--- src/rtl/motor_pkg.sv ---
// Shared definitions for the motor speed path: speed level encoding and legality check.
// Used by the button-driven speed FSM and by the PWM generator.
package motor_pkg;

  localparam int LEVEL_W    = 3;
  localparam int NUM_LEVELS = 5;

  typedef enum logic [LEVEL_W-1:0] {
    PWM0 = 3'b000,
    PWM1 = 3'b001,
    PWM2 = 3'b010,
    PWM3 = 3'b011,
    PWM4 = 3'b100
  } pwm_level_e;

  // Encodings 5..7 never come from the FSM; they are treated as level 0.
  function automatic logic level_is_legal(input logic [LEVEL_W-1:0] lvl);
    return lvl < LEVEL_W'(NUM_LEVELS);
  endfunction

endpackage

--- src/rtl/pwm_tick_gen.sv ---
// Clock prescaler: asserts o_tick for one clock out of every PRESCALE clocks.
// The first tick after reset lands in the PRESCALE-th clock.
module pwm_tick_gen #(
  parameter int PRESCALE = 4
) (
  input  logic i_clk,
  input  logic i_reset,
  output logic o_tick
);

  localparam int PW = (PRESCALE > 1) ? $clog2(PRESCALE) : 1;
  localparam logic [PW-1:0] LAST = PW'(PRESCALE - 1);

  logic [PW-1:0] pre_cnt;

  // With PRESCALE == 1 the counter stays at 0 == LAST, so every clock ticks.
  assign o_tick = (pre_cnt == LAST);

  always_ff @(posedge i_clk or posedge i_reset) begin
    if (i_reset) begin
      pre_cnt <= '0;
    end else if (o_tick) begin
      pre_cnt <= '0;
    end else begin
      pre_cnt <= pre_cnt + 1'b1;
    end
  end

endmodule

--- src/rtl/motor_pwm_gen.sv ---
// Turns the FSM speed level into a glitch-free PWM waveform whose duty slews
// toward the level's target by at most RAMP_STEP ticks per period.
module motor_pwm_gen
  import motor_pkg::*;
#(
  parameter int  PERIOD    = 100,
  parameter int  PRESCALE  = 4,
  parameter int  RAMP_STEP = 5,
  localparam int CW        = $clog2(PERIOD + 1)
) (
  input  logic               i_clk,
  input  logic               i_reset,
  input  logic [LEVEL_W-1:0] i_pwm_state,
  output logic               o_pwm,
  output logic [CW-1:0]      o_duty,
  output logic               o_period_end,
  output logic               o_ramping
);

  localparam int XW = CW + 1;
  localparam logic [CW-1:0] CNT_LAST = CW'(PERIOD - 1);
  localparam logic [XW-1:0] STEP_X   = XW'(RAMP_STEP);

  logic [LEVEL_W-1:0] state_q;
  logic [CW-1:0]      target;
  logic               tick;
  logic               period_end;
  logic [CW-1:0]      cnt;
  logic [CW-1:0]      cnt_next;
  logic [CW-1:0]      duty;
  logic [CW-1:0]      duty_step;
  logic [CW-1:0]      duty_next;
  logic [XW-1:0]      duty_x;
  logic [XW-1:0]      target_x;
  logic [XW-1:0]      up_x;
  logic [XW-1:0]      dn_x;
  logic               pwm;

  pwm_tick_gen #(
    .PRESCALE(PRESCALE)
  ) u_tick (
    .i_clk  (i_clk),
    .i_reset(i_reset),
    .o_tick (tick)
  );

  always_ff @(posedge i_clk or posedge i_reset) begin
    if (i_reset) begin
      state_q <= '0;
    end else begin
      state_q <= i_pwm_state;
    end
  end

  always_comb begin
    target = '0;
    if (level_is_legal(state_q)) begin
      target = CW'((int'(state_q) * PERIOD) / 4);
    end
  end

  assign period_end = tick && (cnt == CNT_LAST);

  always_comb begin
    cnt_next = cnt;
    if (tick) begin
      cnt_next = (cnt == CNT_LAST) ? '0 : cnt + 1'b1;
    end
  end

  // One extra bit keeps duty +/- RAMP_STEP from wrapping before the clamp.
  assign duty_x   = {1'b0, duty};
  assign target_x = {1'b0, target};
  assign up_x     = duty_x + STEP_X;
  assign dn_x     = duty_x - STEP_X;

  always_comb begin
    duty_step = duty;
    if (duty_x < target_x) begin
      duty_step = (up_x >= target_x) ? target : up_x[CW-1:0];
    end else if (duty_x > target_x) begin
      duty_step = (duty_x <= target_x + STEP_X) ? target : dn_x[CW-1:0];
    end
  end

  assign duty_next = period_end ? duty_step : duty;

  // Comparing the next-state values makes o_pwm track (cnt < duty) with no lag,
  // so a full-scale duty stays high straight through the wrap.
  always_ff @(posedge i_clk or posedge i_reset) begin
    if (i_reset) begin
      cnt  <= '0;
      duty <= '0;
      pwm  <= 1'b0;
    end else begin
      cnt  <= cnt_next;
      duty <= duty_next;
      pwm  <= (cnt_next < duty_next);
    end
  end

  assign o_pwm        = pwm;
  assign o_duty       = duty;
  assign o_period_end = period_end;
  assign o_ramping    = (duty != target);

endmodule

--- config.mk ---
export PLATFORM = ihp-sg13g2
export DESIGN_NAME = motor_pwm_gen
export DESIGN_NICKNAME = d
export VERILOG_FILES = /design/src/rtl/motor_pkg.sv /design/src/rtl/pwm_tick_gen.sv /design/src/rtl/motor_pwm_gen.sv
export SDC_FILE = /design/constraint.sdc
export NUM_CORES = 1
export LEC_CHECK = 0
export ABC_AREA = 1
export ABC_CLOCK_PERIOD_IN_PS = 1700
export BUFFER_PORTS_ARGS = -buffer_cell sg13g2_buf_2
export CORE_MARGIN = 20
export CORE_UTILIZATION = 55
export CTS_CLUSTER_SIZE = 8
export DETAILED_ROUTE_END_ITERATION = 8
export PLACE_DENSITY = 0.9
export RECOVER_POWER = 25
export SYNTH_ARGS = -nofsm -noshare
export SYNTH_HDL_FRONTEND = slang
export SYNTH_SLANG_ARGS = --single-unit
--- constraint.sdc ---
create_clock -name i_clk -period 1.7 [get_ports i_clk]
set_clock_uncertainty 0.15 [all_clocks]
set_input_delay 0.51 -clock i_clk [delete_from_list [all_inputs] [get_ports i_clk]]
set_output_delay 0.51 -clock i_clk [all_outputs]
set_load 0.02 [all_outputs]
==> results of run 1 <==
registers in the layout, summed over array words and instances (netlist names):
name,cells
u_tick.pre_cnt,2
o_duty,7
state_q,3
o_pwm,1
cnt,7
where the power goes:
part	internal (mW)	total [mW]	switching, mW
sequential	0.629	0.632	0.00334
clock	0.128	0.234	0.106
combinational	0.0656	0.160	0.0941
layout make-up:
class | instances | area [um2]
fillers | 197 | 1058
clock buffers | 8 | 94.35
repair buffers | 127 | 1009
inverters | 41 | 261.3
flip-flops and latches | 20 | 992.5
multi-input cells | 216 | 2032
routing by layer:
metal   vias up  track usage (%)  routed length (um)
Metal1     1180                -                   -
Metal2     1091            22.30                3961
Metal3      241            10.22                3192
Metal4        4           0.2787                1387
Metal5        -                0                   9
stage by stage:
| stage | cells | util (%) | worst slack [ps] |
|---|---|---|---|
| after floorplan | 279 | - | -26.99 |
| after global placement | 376 | 72.72 | -138.7 |
| after detailed placement | 376 | 72.72 | -255.7 |
| after CTS | 393 | 76.68 | -244.4 |
| after global routing | 412 | 80.58 | -575.5 |
| final | 412 | 80.58 | -442.6 |
worst register-to-register path: stages (launching register included):
cell and delay [ps]:
sg13g2_dfrbpq_2 230, sg13g2_nor2_2 70, sg13g2_nand2_2 60, sg13g2_nand2_2 90, sg13g2_buf_1 90, sg13g2_nand2_2 40, sg13g2_nand3_1 130, sg13g2_buf_1 120
sg13g2_nor2_2 70, sg13g2_nand2_2 80, sg13g2_nand2_2 90, sg13g2_buf_1 100, sg13g2_nand2_2 50, sg13g2_o21ai_1 40, sg13g2_a21oi_1 80, sg13g2_a22oi_1 120
sg13g2_buf_2 120, sg13g2_buf_1 80, sg13g2_a22oi_1 60, sg13g2_nand2_1 60, sg13g2_nand2_1 50, sg13g2_nand2_1 50
path summary, 6_finish.rpt:
path                                    from                end  slack (ps)
max                               state_q[1]              o_pwm        -440
min                        u_tick.pre_cnt[0]  u_tick.pre_cnt[0]         120
max reg2reg                       state_q[1]              o_pwm        -440
min reg2reg                u_tick.pre_cnt[0]  u_tick.pre_cnt[0]         120
max in group asynchronous            i_reset             cnt[6]         630
min in group asynchronous            i_reset  u_tick.pre_cnt[1]         490
placed cells by master (no fill, tap or decap):
cell type        instances
sg13g2_xor2_1            2
sg13g2_nor2_2            9
sg13g2_a21oi_1          13
sg13g2_nor2b_1           1
sg13g2_buf_2            30
sg13g2_nor2b_2           2
sg13g2_or2_1             1
sg13g2_a22oi_1           4
sg13g2_inv_2             6
sg13g2_buf_8             2
sg13g2_nand3b_1          1
sg13g2_nor3_1            4
sg13g2_buf_1            98
sg13g2_nor2_1           17
sg13g2_nor3_2            3
sg13g2_nand4_1           1
sg13g2_buf_4             5
sg13g2_o21ai_1          15
sg13g2_and2_1            3
sg13g2_dfrbpq_1         13
sg13g2_inv_1            30
sg13g2_nand3_1          33
sg13g2_inv_4             5
sg13g2_nand2_2          29
sg13g2_dfrbpq_2          7
sg13g2_nand2b_1          4
sg13g2_a21oi_2           8
sg13g2_xnor2_1           8
sg13g2_nand2_1          58
logic make-up (layout without fill, tap and decap cells):
kind of cell | after synthesis | in the layout | share of synthesized area [%]
and+or+nand+nor | 166 | 166 | 43.91
buffers and inverters | 43 | 176 | 8.578
AOI/OAI and AO/OA | 40 | 40 | 12.52
DFF | 20 | 20 | 30.48
xor gates and xnor gates | 10 | 10 | 4.515
what timing repair did:
item,4_1_cts,5_1_grt
setup buffers,9,21
resized for setup,13,20
pin swaps,6,24
setup endpoints to repair,7,10
hold endpoints to repair,0,0
==> results_tabular.tex, run 1 <==
\begin{tabular}{lr}
\hline
Metric & Value \\
\hline
\multicolumn{2}{l}{\textbf{Hold path}} \\
Worst hold path type & flop to flop \\
Hold path cells & 1 \\
\multicolumn{2}{l}{\textbf{Worst setup path}} \\
Required arrival time at the worst endpoint & 1620 ps \\
Startpoint type of the worst setup path & flop \\
Family with the most delay on the worst path & simple AND/OR/NAND/NOR gates \\
Worst setup EP type & flop \\
Slowest-stage cell, CP & sg13g2\_dfrbpq\_2 \\
Cell count along the critical path & 21 \\
Worst Path Arrival & 2060 ps \\
Buffer and inverter count on the worst path & 5 \\
Crit path kind & flop to flop \\
Sequence of cells on the critical path & nor2\_2 > nand2\_2 > nand2\_2 > buf\_1 > nand2\_2 > nand3\_1 > buf\_1 > nor2\_2 > nand2\_2 > nand2\_2 > buf\_1 > nand2\_2 > o21ai\_1 > a21oi\_1 > a22oi\_1 > buf\_2 > buf\_1 > a22oi\_1 > nand2\_1 > nand2\_1 > nand2\_1 \\
Cell occurring most often along the worst timing path & sg13g2\_nand2\_2 \\
Slowest stage delay, CP & 230 ps \\
Maximum fanout along the worst path & 8 \\
Depth of the worst register-to-register path & 21 \\
\multicolumn{2}{l}{\textbf{Status}} \\
Run status & finished with violations \\
Violations in the final reports & setup timing \\
\multicolumn{2}{l}{\textbf{Yosys}} \\
Combined area of all synthesized cells & 3215 um2 \\
Count of yosys warnings during synthesis & 1 \\
Top cells by count, synth & sg13g2\_nand2\_1 (67), sg13g2\_nand3\_1 (33), sg13g2\_inv\_1 (31) \\
Post-synthesis net count & 284 \\
Most instantiated library cell after synthesis & sg13g2\_nand2\_1 \\
Area share of the largest cell type after synthesis & 30.48\% \\
Most common flop cell mapped by yosys & sg13g2\_dfrbpq\_1 \\
Cells taking the most area after synthesis & sg13g2\_dfrbpq\_1 (30\%), sg13g2\_nand2\_1 (15\%), sg13g2\_nand3\_1 (9.3\%) \\
Gate Count Post-Synth & 279 \\
Mean area per synthesized cell & 11.52 um2 \\
Post-synthesis cell type with the largest combined area & sg13g2\_dfrbpq\_1 \\
Distinct cell type count after synthesis & 26 \\
Number of register bits inferred by synthesis & 20 \\
Fraction of the yosys area taken by sequential cells & 30.48\% \\
\multicolumn{2}{l}{\textbf{Drt}} \\
Drt total wl & 8.551 mm \\
First drt pass iteration count & 4 \\
Iteration-0 DRC Markers & 227 \\
DR DRC count & 0 \\
Count of nets left with antenna violations after detail routing & 0 \\
Via density & 6.107 \\
Post-detailed-route wirelength per cell & 20.75 um \\
Total number of vias & 2,516 \\
\multicolumn{2}{l}{\textbf{Power}} \\
Cell area power density & 233.8 nW/um2 \\
Worst VDD drop & 6.384 mV \\
Total power & 1.026 mW \\
Static power due to leakage & 103.8 nW \\
\multicolumn{2}{l}{\textbf{STA}} \\
Number of hold-slack violations in the final timing report & 0 \\
Pins Over Slew Limit & 0 \\
Slew at the pin with the worst max-slew slack & 211.1 ps \\
Final setup violating endpoints & 10 \\
Worst Hold Slack & 121.3 ps \\
Final period utilization & 126.0\% \\
Sum Neg Setup Slack & -1789 ps \\
Number of max-fanout violations in the final report & 0 \\
Setup slack of the critical path after layout & -442.6 ps \\
Final critical path time including I/O delays and setup & 2143 ps \\
Unrepaired setup endpoints after global routing & true \\
Max-slew headroom at the worst pin & 91.58\% \\
Highest attainable clock frequency & 466.7 MHz \\
\multicolumn{2}{l}{\textbf{Flow run}} \\
Max-capacitance violation count & 0 \\
\multicolumn{2}{l}{\textbf{Floorplanning}} \\
Die Y-Extent & 116.5 um \\
Overall die area & 13,560 um2 \\
TAP cells & 0 \\
Starting density of the core & 59.03\% \\
Number of cell rows & 19 \\
I/O pin count & 15 \\
Horizontal extent of the die & 116.5 um \\
Core ar. & 5447 um2 \\
\multicolumn{2}{l}{\textbf{Place}} \\
Input/output buffers & 14 \\
DPL Wire Length & 5.687 mm \\
Total placed instance area & 3961 um2 \\
Routability congestion estimate & 0.4997 \\
\multicolumn{2}{l}{\textbf{Layout}} \\
Diodes inserted & 0 \\
Fraction of layout instances using a drive strength above 1 & 25.73\% \\
Nets & 416 \\
Final Cell Area & 4389 um2 \\
Area added between synthesis and finish & 36.51\% \\
\multicolumn{2}{l}{\textbf{Clock network}} \\
CTS tree & done \\
Clock root buffer & sg13g2\_buf\_4 \\
Clock buffer count from CTS & 5 \\
Clock slew at the register clock pins of the worst setup and hold paths & 40 ps \\
Num Clock Sinks & 20 \\
Count of H-tree levels built during CTS & 2 \\
Clock latency of the later-clocked register in the worst-skew pair & 190 ps \\
Largest buffer count on any clock path & 2 \\
Number of hold buffers added after cts & 0 \\
\multicolumn{2}{l}{\textbf{Global route}} \\
Largest net degree at the start of global routing & 9 \\
GRT Util Overall & 7.790\% \\
Via count of the first global-routing pass & 2,121 \\
Global route total overflow & 0 \\
Wire length of the first global-routing pass & 12.33 mm \\
Antenna violations before repair & 0 \\
\hline
\end{tabular}
No activity file was read; power rests on OpenSTA's default activity.
==> inputs of run 2 (changes only) <==
--- a/config.mk
+++ b/config.mk
@@ -9,9 +9,10 @@
 export ABC_CLOCK_PERIOD_IN_PS = 1700
 export BUFFER_PORTS_ARGS = -buffer_cell sg13g2_buf_2
+export CAP_MARGIN = 20
 export CORE_MARGIN = 20
-export CORE_UTILIZATION = 55
+export CORE_UTILIZATION = 45
 export CTS_CLUSTER_SIZE = 8
 export DETAILED_ROUTE_END_ITERATION = 8
-export PLACE_DENSITY = 0.9
+export PLACE_DENSITY = 0.77
 export RECOVER_POWER = 25
 export SYNTH_ARGS = -nofsm -noshare
==> constraint.sdc (replaced) <==
create_clock -name i_clk -period 1.7 [get_ports i_clk]
set_clock_uncertainty 0.15 [all_clocks]
set_input_delay 0.34 -clock i_clk [delete_from_list [all_inputs] [get_ports i_clk]]
set_output_delay 0.34 -clock i_clk [all_outputs]
set_load 0.02 [all_outputs]
==> results_tabular.tex, run 2 (synthesized netlist as in run 1, its figures left out) <==
\begin{tabular}{lr}
\hline
Metric & Value \\
\hline
\multicolumn{2}{l}{\textbf{Worst setup path}} \\
Cell occurring most often along the worst timing path & sg13g2\_nand2\_2 \\
Crit path kind & flop to flop \\
Slowest stage delay, CP & 210 ps (-20 ps) \\
Required arrival time at the worst endpoint & 1620 ps (about the same) \\
Worst Path Arrival & 1940 ps (-120 ps) \\
Flop-to-flop setup slack & -310 ps (+130 ps) \\
Sequence of cells on the critical path & nor2\_2 > nand2\_2 > o21ai\_1 > buf\_2 > nand2\_1 > nand3\_1 > buf\_1 > nor2\_2 > nand2\_2 > nand2\_2 > buf\_2 > o21ai\_1 > a21oi\_1 > a22oi\_1 > inv\_1 > a22oi\_1 > nand2\_2 > nand2\_1 \\
Slowest-stage cell, CP & sg13g2\_dfrbpq\_2 \\
Maximum fanout along the worst path & 8 (unchanged) \\
Startpoint type of the worst setup path & flop \\
Worst setup EP type & flop \\
\multicolumn{2}{l}{\textbf{Place}} \\
Routability congestion estimate & 0.4708 (-5.8\%) \\
Place WS & -260.2 ps (-4.540 ps) \\
Placed Instances & 374 (-0.53\%) \\
DPL Wire Length & 5.581 mm (-1.9\%) \\
Input/output buffers & 14 (unchanged) \\
\multicolumn{2}{l}{\textbf{Clock network}} \\
Clock root buffer & sg13g2\_buf\_4 \\
Count of H-tree levels built during CTS & 2 (unchanged) \\
Clock latency of the later-clocked register in the worst-skew pair & 190 ps (about the same) \\
Largest buffer count on any clock path & 2 (unchanged) \\
Number of hold buffers added after cts & 0 (unchanged) \\
CTS tree & done \\
Clock buffer count from CTS & 5 (unchanged) \\
Clock slew at the register clock pins of the worst setup and hold paths & 40 ps (about the same) \\
Num Clock Sinks & 20 (unchanged) \\
\multicolumn{2}{l}{\textbf{Global route}} \\
Wire length of the first global-routing pass & 12.18 mm (-1.2\%) \\
Antenna violations before repair & 0 (unchanged) \\
Largest net degree at the start of global routing & 9 (unchanged) \\
Global route total overflow & 0 (unchanged) \\
GRT Util Overall & 6.668\% (-1.1 points) \\
Via count of the first global-routing pass & 2,123 (+0.094\%) \\
\multicolumn{2}{l}{\textbf{STA}} \\
Pins Over Slew Limit & 0 (unchanged) \\
Unrepaired setup endpoints after global routing & true \\
Setup slack of the critical path after layout & -311.0 ps (+131.5 ps) \\
Slew at the pin with the worst max-slew slack & 228.3 ps (+17.18 ps) \\
Final setup violating endpoints & 9 (-1) \\
Number of max-fanout violations in the final report & 0 (unchanged) \\
Highest attainable clock frequency & 497.3 MHz (+6.5\%) \\
Sum Neg Setup Slack & -1118 ps (+671.6 ps) \\
Final critical path time including I/O delays and setup & 2011 ps (-131.5 ps) \\
Max-slew headroom at the worst pin & 90.90\% (-0.69 points) \\
Number of hold-slack violations in the final timing report & 0 (unchanged) \\
Final period utilization & 118.3\% (-7.7 points) \\
\multicolumn{2}{l}{\textbf{Floorplanning}} \\
I/O pin count & 15 (unchanged) \\
TAP cells & 0 (unchanged) \\
Overall die area & 15,510 um2 (+14\%) \\
Number of cell rows & 21 (+2) \\
Die Y-Extent & 124.5 um (+6.9\%) \\
Starting density of the core & 48.22\% (-11 points) \\
Horizontal extent of the die & 124.5 um (+6.9\%) \\
Core ar. & 6668 um2 (+22\%) \\
\multicolumn{2}{l}{\textbf{Layout}} \\
Diodes inserted & 0 (unchanged) \\
Commonest non-fill, non-tap cell in the layout & sg13g2\_buf\_1 \\
Top library cells by usage in the layout, fill and taps aside & sg13g2\_buf\_1 (94), sg13g2\_nand2\_1 (62), sg13g2\_nand3\_1 (33), sg13g2\_inv\_1 (30), sg13g2\_nand2\_2 (25) \\
Area added between synthesis and finish & 32.90\% \\
Nets & 405 (-2.6\%) \\
Post-layout instance count excluding filler cells & 401 (-2.7\%) \\
Fraction of layout instances using a drive strength above 1 & 22.44\% (-3.3 points) \\
\multicolumn{2}{l}{\textbf{Power}} \\
Static power due to leakage & 172.0 nW (+66\%) \\
Total power & 1.001 mW (-2.4\%) \\
Cell area power density & 234.3 nW/um2 (+0.21\%) \\
Worst VDD drop & 5.603 mV (-12\%) \\
\multicolumn{2}{l}{\textbf{Drt}} \\
Via density & 5.459 (-11\%) \\
Total number of vias & 2,189 (-13\%) \\
Post-detailed-route wirelength per cell & 17.75 um (-14\%) \\
Iteration-0 DRC Markers & 127 (-44\%) \\
First drt pass iteration count & 4 (unchanged) \\
Drt total wl & 7.118 mm (-17\%) \\
Count of nets left with antenna violations after detail routing & 0 (unchanged) \\
DR DRC count & 0 (unchanged) \\
\multicolumn{2}{l}{\textbf{Hold path}} \\
Worst hold path type & primary input to flop \\
\multicolumn{2}{l}{\textbf{Status}} \\
Run status & finished with violations \\
Violations in the final reports & setup timing \\
\multicolumn{2}{l}{\textbf{Flow run}} \\
Max-capacitance violation count & 0 (unchanged) \\
\hline
\end{tabular}
==> run 2: cell types whose count changed in the layout (fill, tap and decap cells not counted), moves of 2 or more <==
cell	previous run	this run
sg13g2_buf_4	5	7
sg13g2_nand2_1	58	62
sg13g2_nand2_2	29	25
sg13g2_nor2_2	9	6
sg13g2_buf_2	30	21
sg13g2_buf_1	98	94
sg13g2_nor2_1	17	20
==> run 2: final cells by class <==
cell class / instances / area, um2
fill: 377 / 2395
multi-input combinational: 216 / 1999
sequential: 20 / 990.7
timing repair buffer: 116 / 927.2
inverter: 41 / 261.3
clock buffer: 8 / 94.35
==> run 2: through the flow <==
stage	instance area, um2	utilization (%)	hold WS, ps
finish	4273	64.08	90.59
global route	4273	64.08	70.08
CTS	4228	63.40	82.07
detailed placement	3957	59.35	116.4
global placement	3957	59.35	107.9
floorplan	3226	-	97.75
==> run 2: worst paths after layout <==
| path | from | endpoint | cells after the start |
|---|---|---|---|
| max | state_q[0] | o_pwm | 18 |
| min | i_pwm_state[1] | state_q[1] | 1 |
| max reg2reg | state_q[0] | o_pwm | 18 |
| min reg2reg | u_tick.pre_cnt[0] | u_tick.pre_cnt[0] | 1 |
| max in group asynchronous | i_reset | state_q[1] | 3 |
| min in group asynchronous | i_reset | cnt[0] | 2 |
==> run 2: worst max-delay path: cells and delay by family, from the launching register on <==
kind / cells / cell delay [ps]
AO/OA/AOI/OAI: 5 / 520
flip-flops: 1 / 210
AND/OR/NAND/NOR: 9 / 650
buffers and inverters: 4 / 390
==> run 2: per-layer routing <==
layer / global-route usage, % / vias to the layer above / wire, um
Metal1: - / 1154 / -
Metal4: 0 / 0 / 349
Metal2: 18.09 / 971 / 3878
Metal3: 9.652 / 64 / 2890
Metal5: 0 / - / 0
==> run 2: timing repair <==
| action | CTS | global route |
|---|---|---|
| endpoints found under the setup margin | 7 | 10 |
| pin swaps | 15 | 15 |
| endpoints found under the hold margin | 0 | 0 |
| setup buffers | 19 | 6 |
| gates resized for setup | 9 | 8 |
==> run 2: where the power goes <==
part / internal, mW / switching [mW]
combinational: 0.0584 / 0.0807
clock: 0.128 / 0.101
sequential: 0.629 / 0.00361
total: 0.815 / 0.186
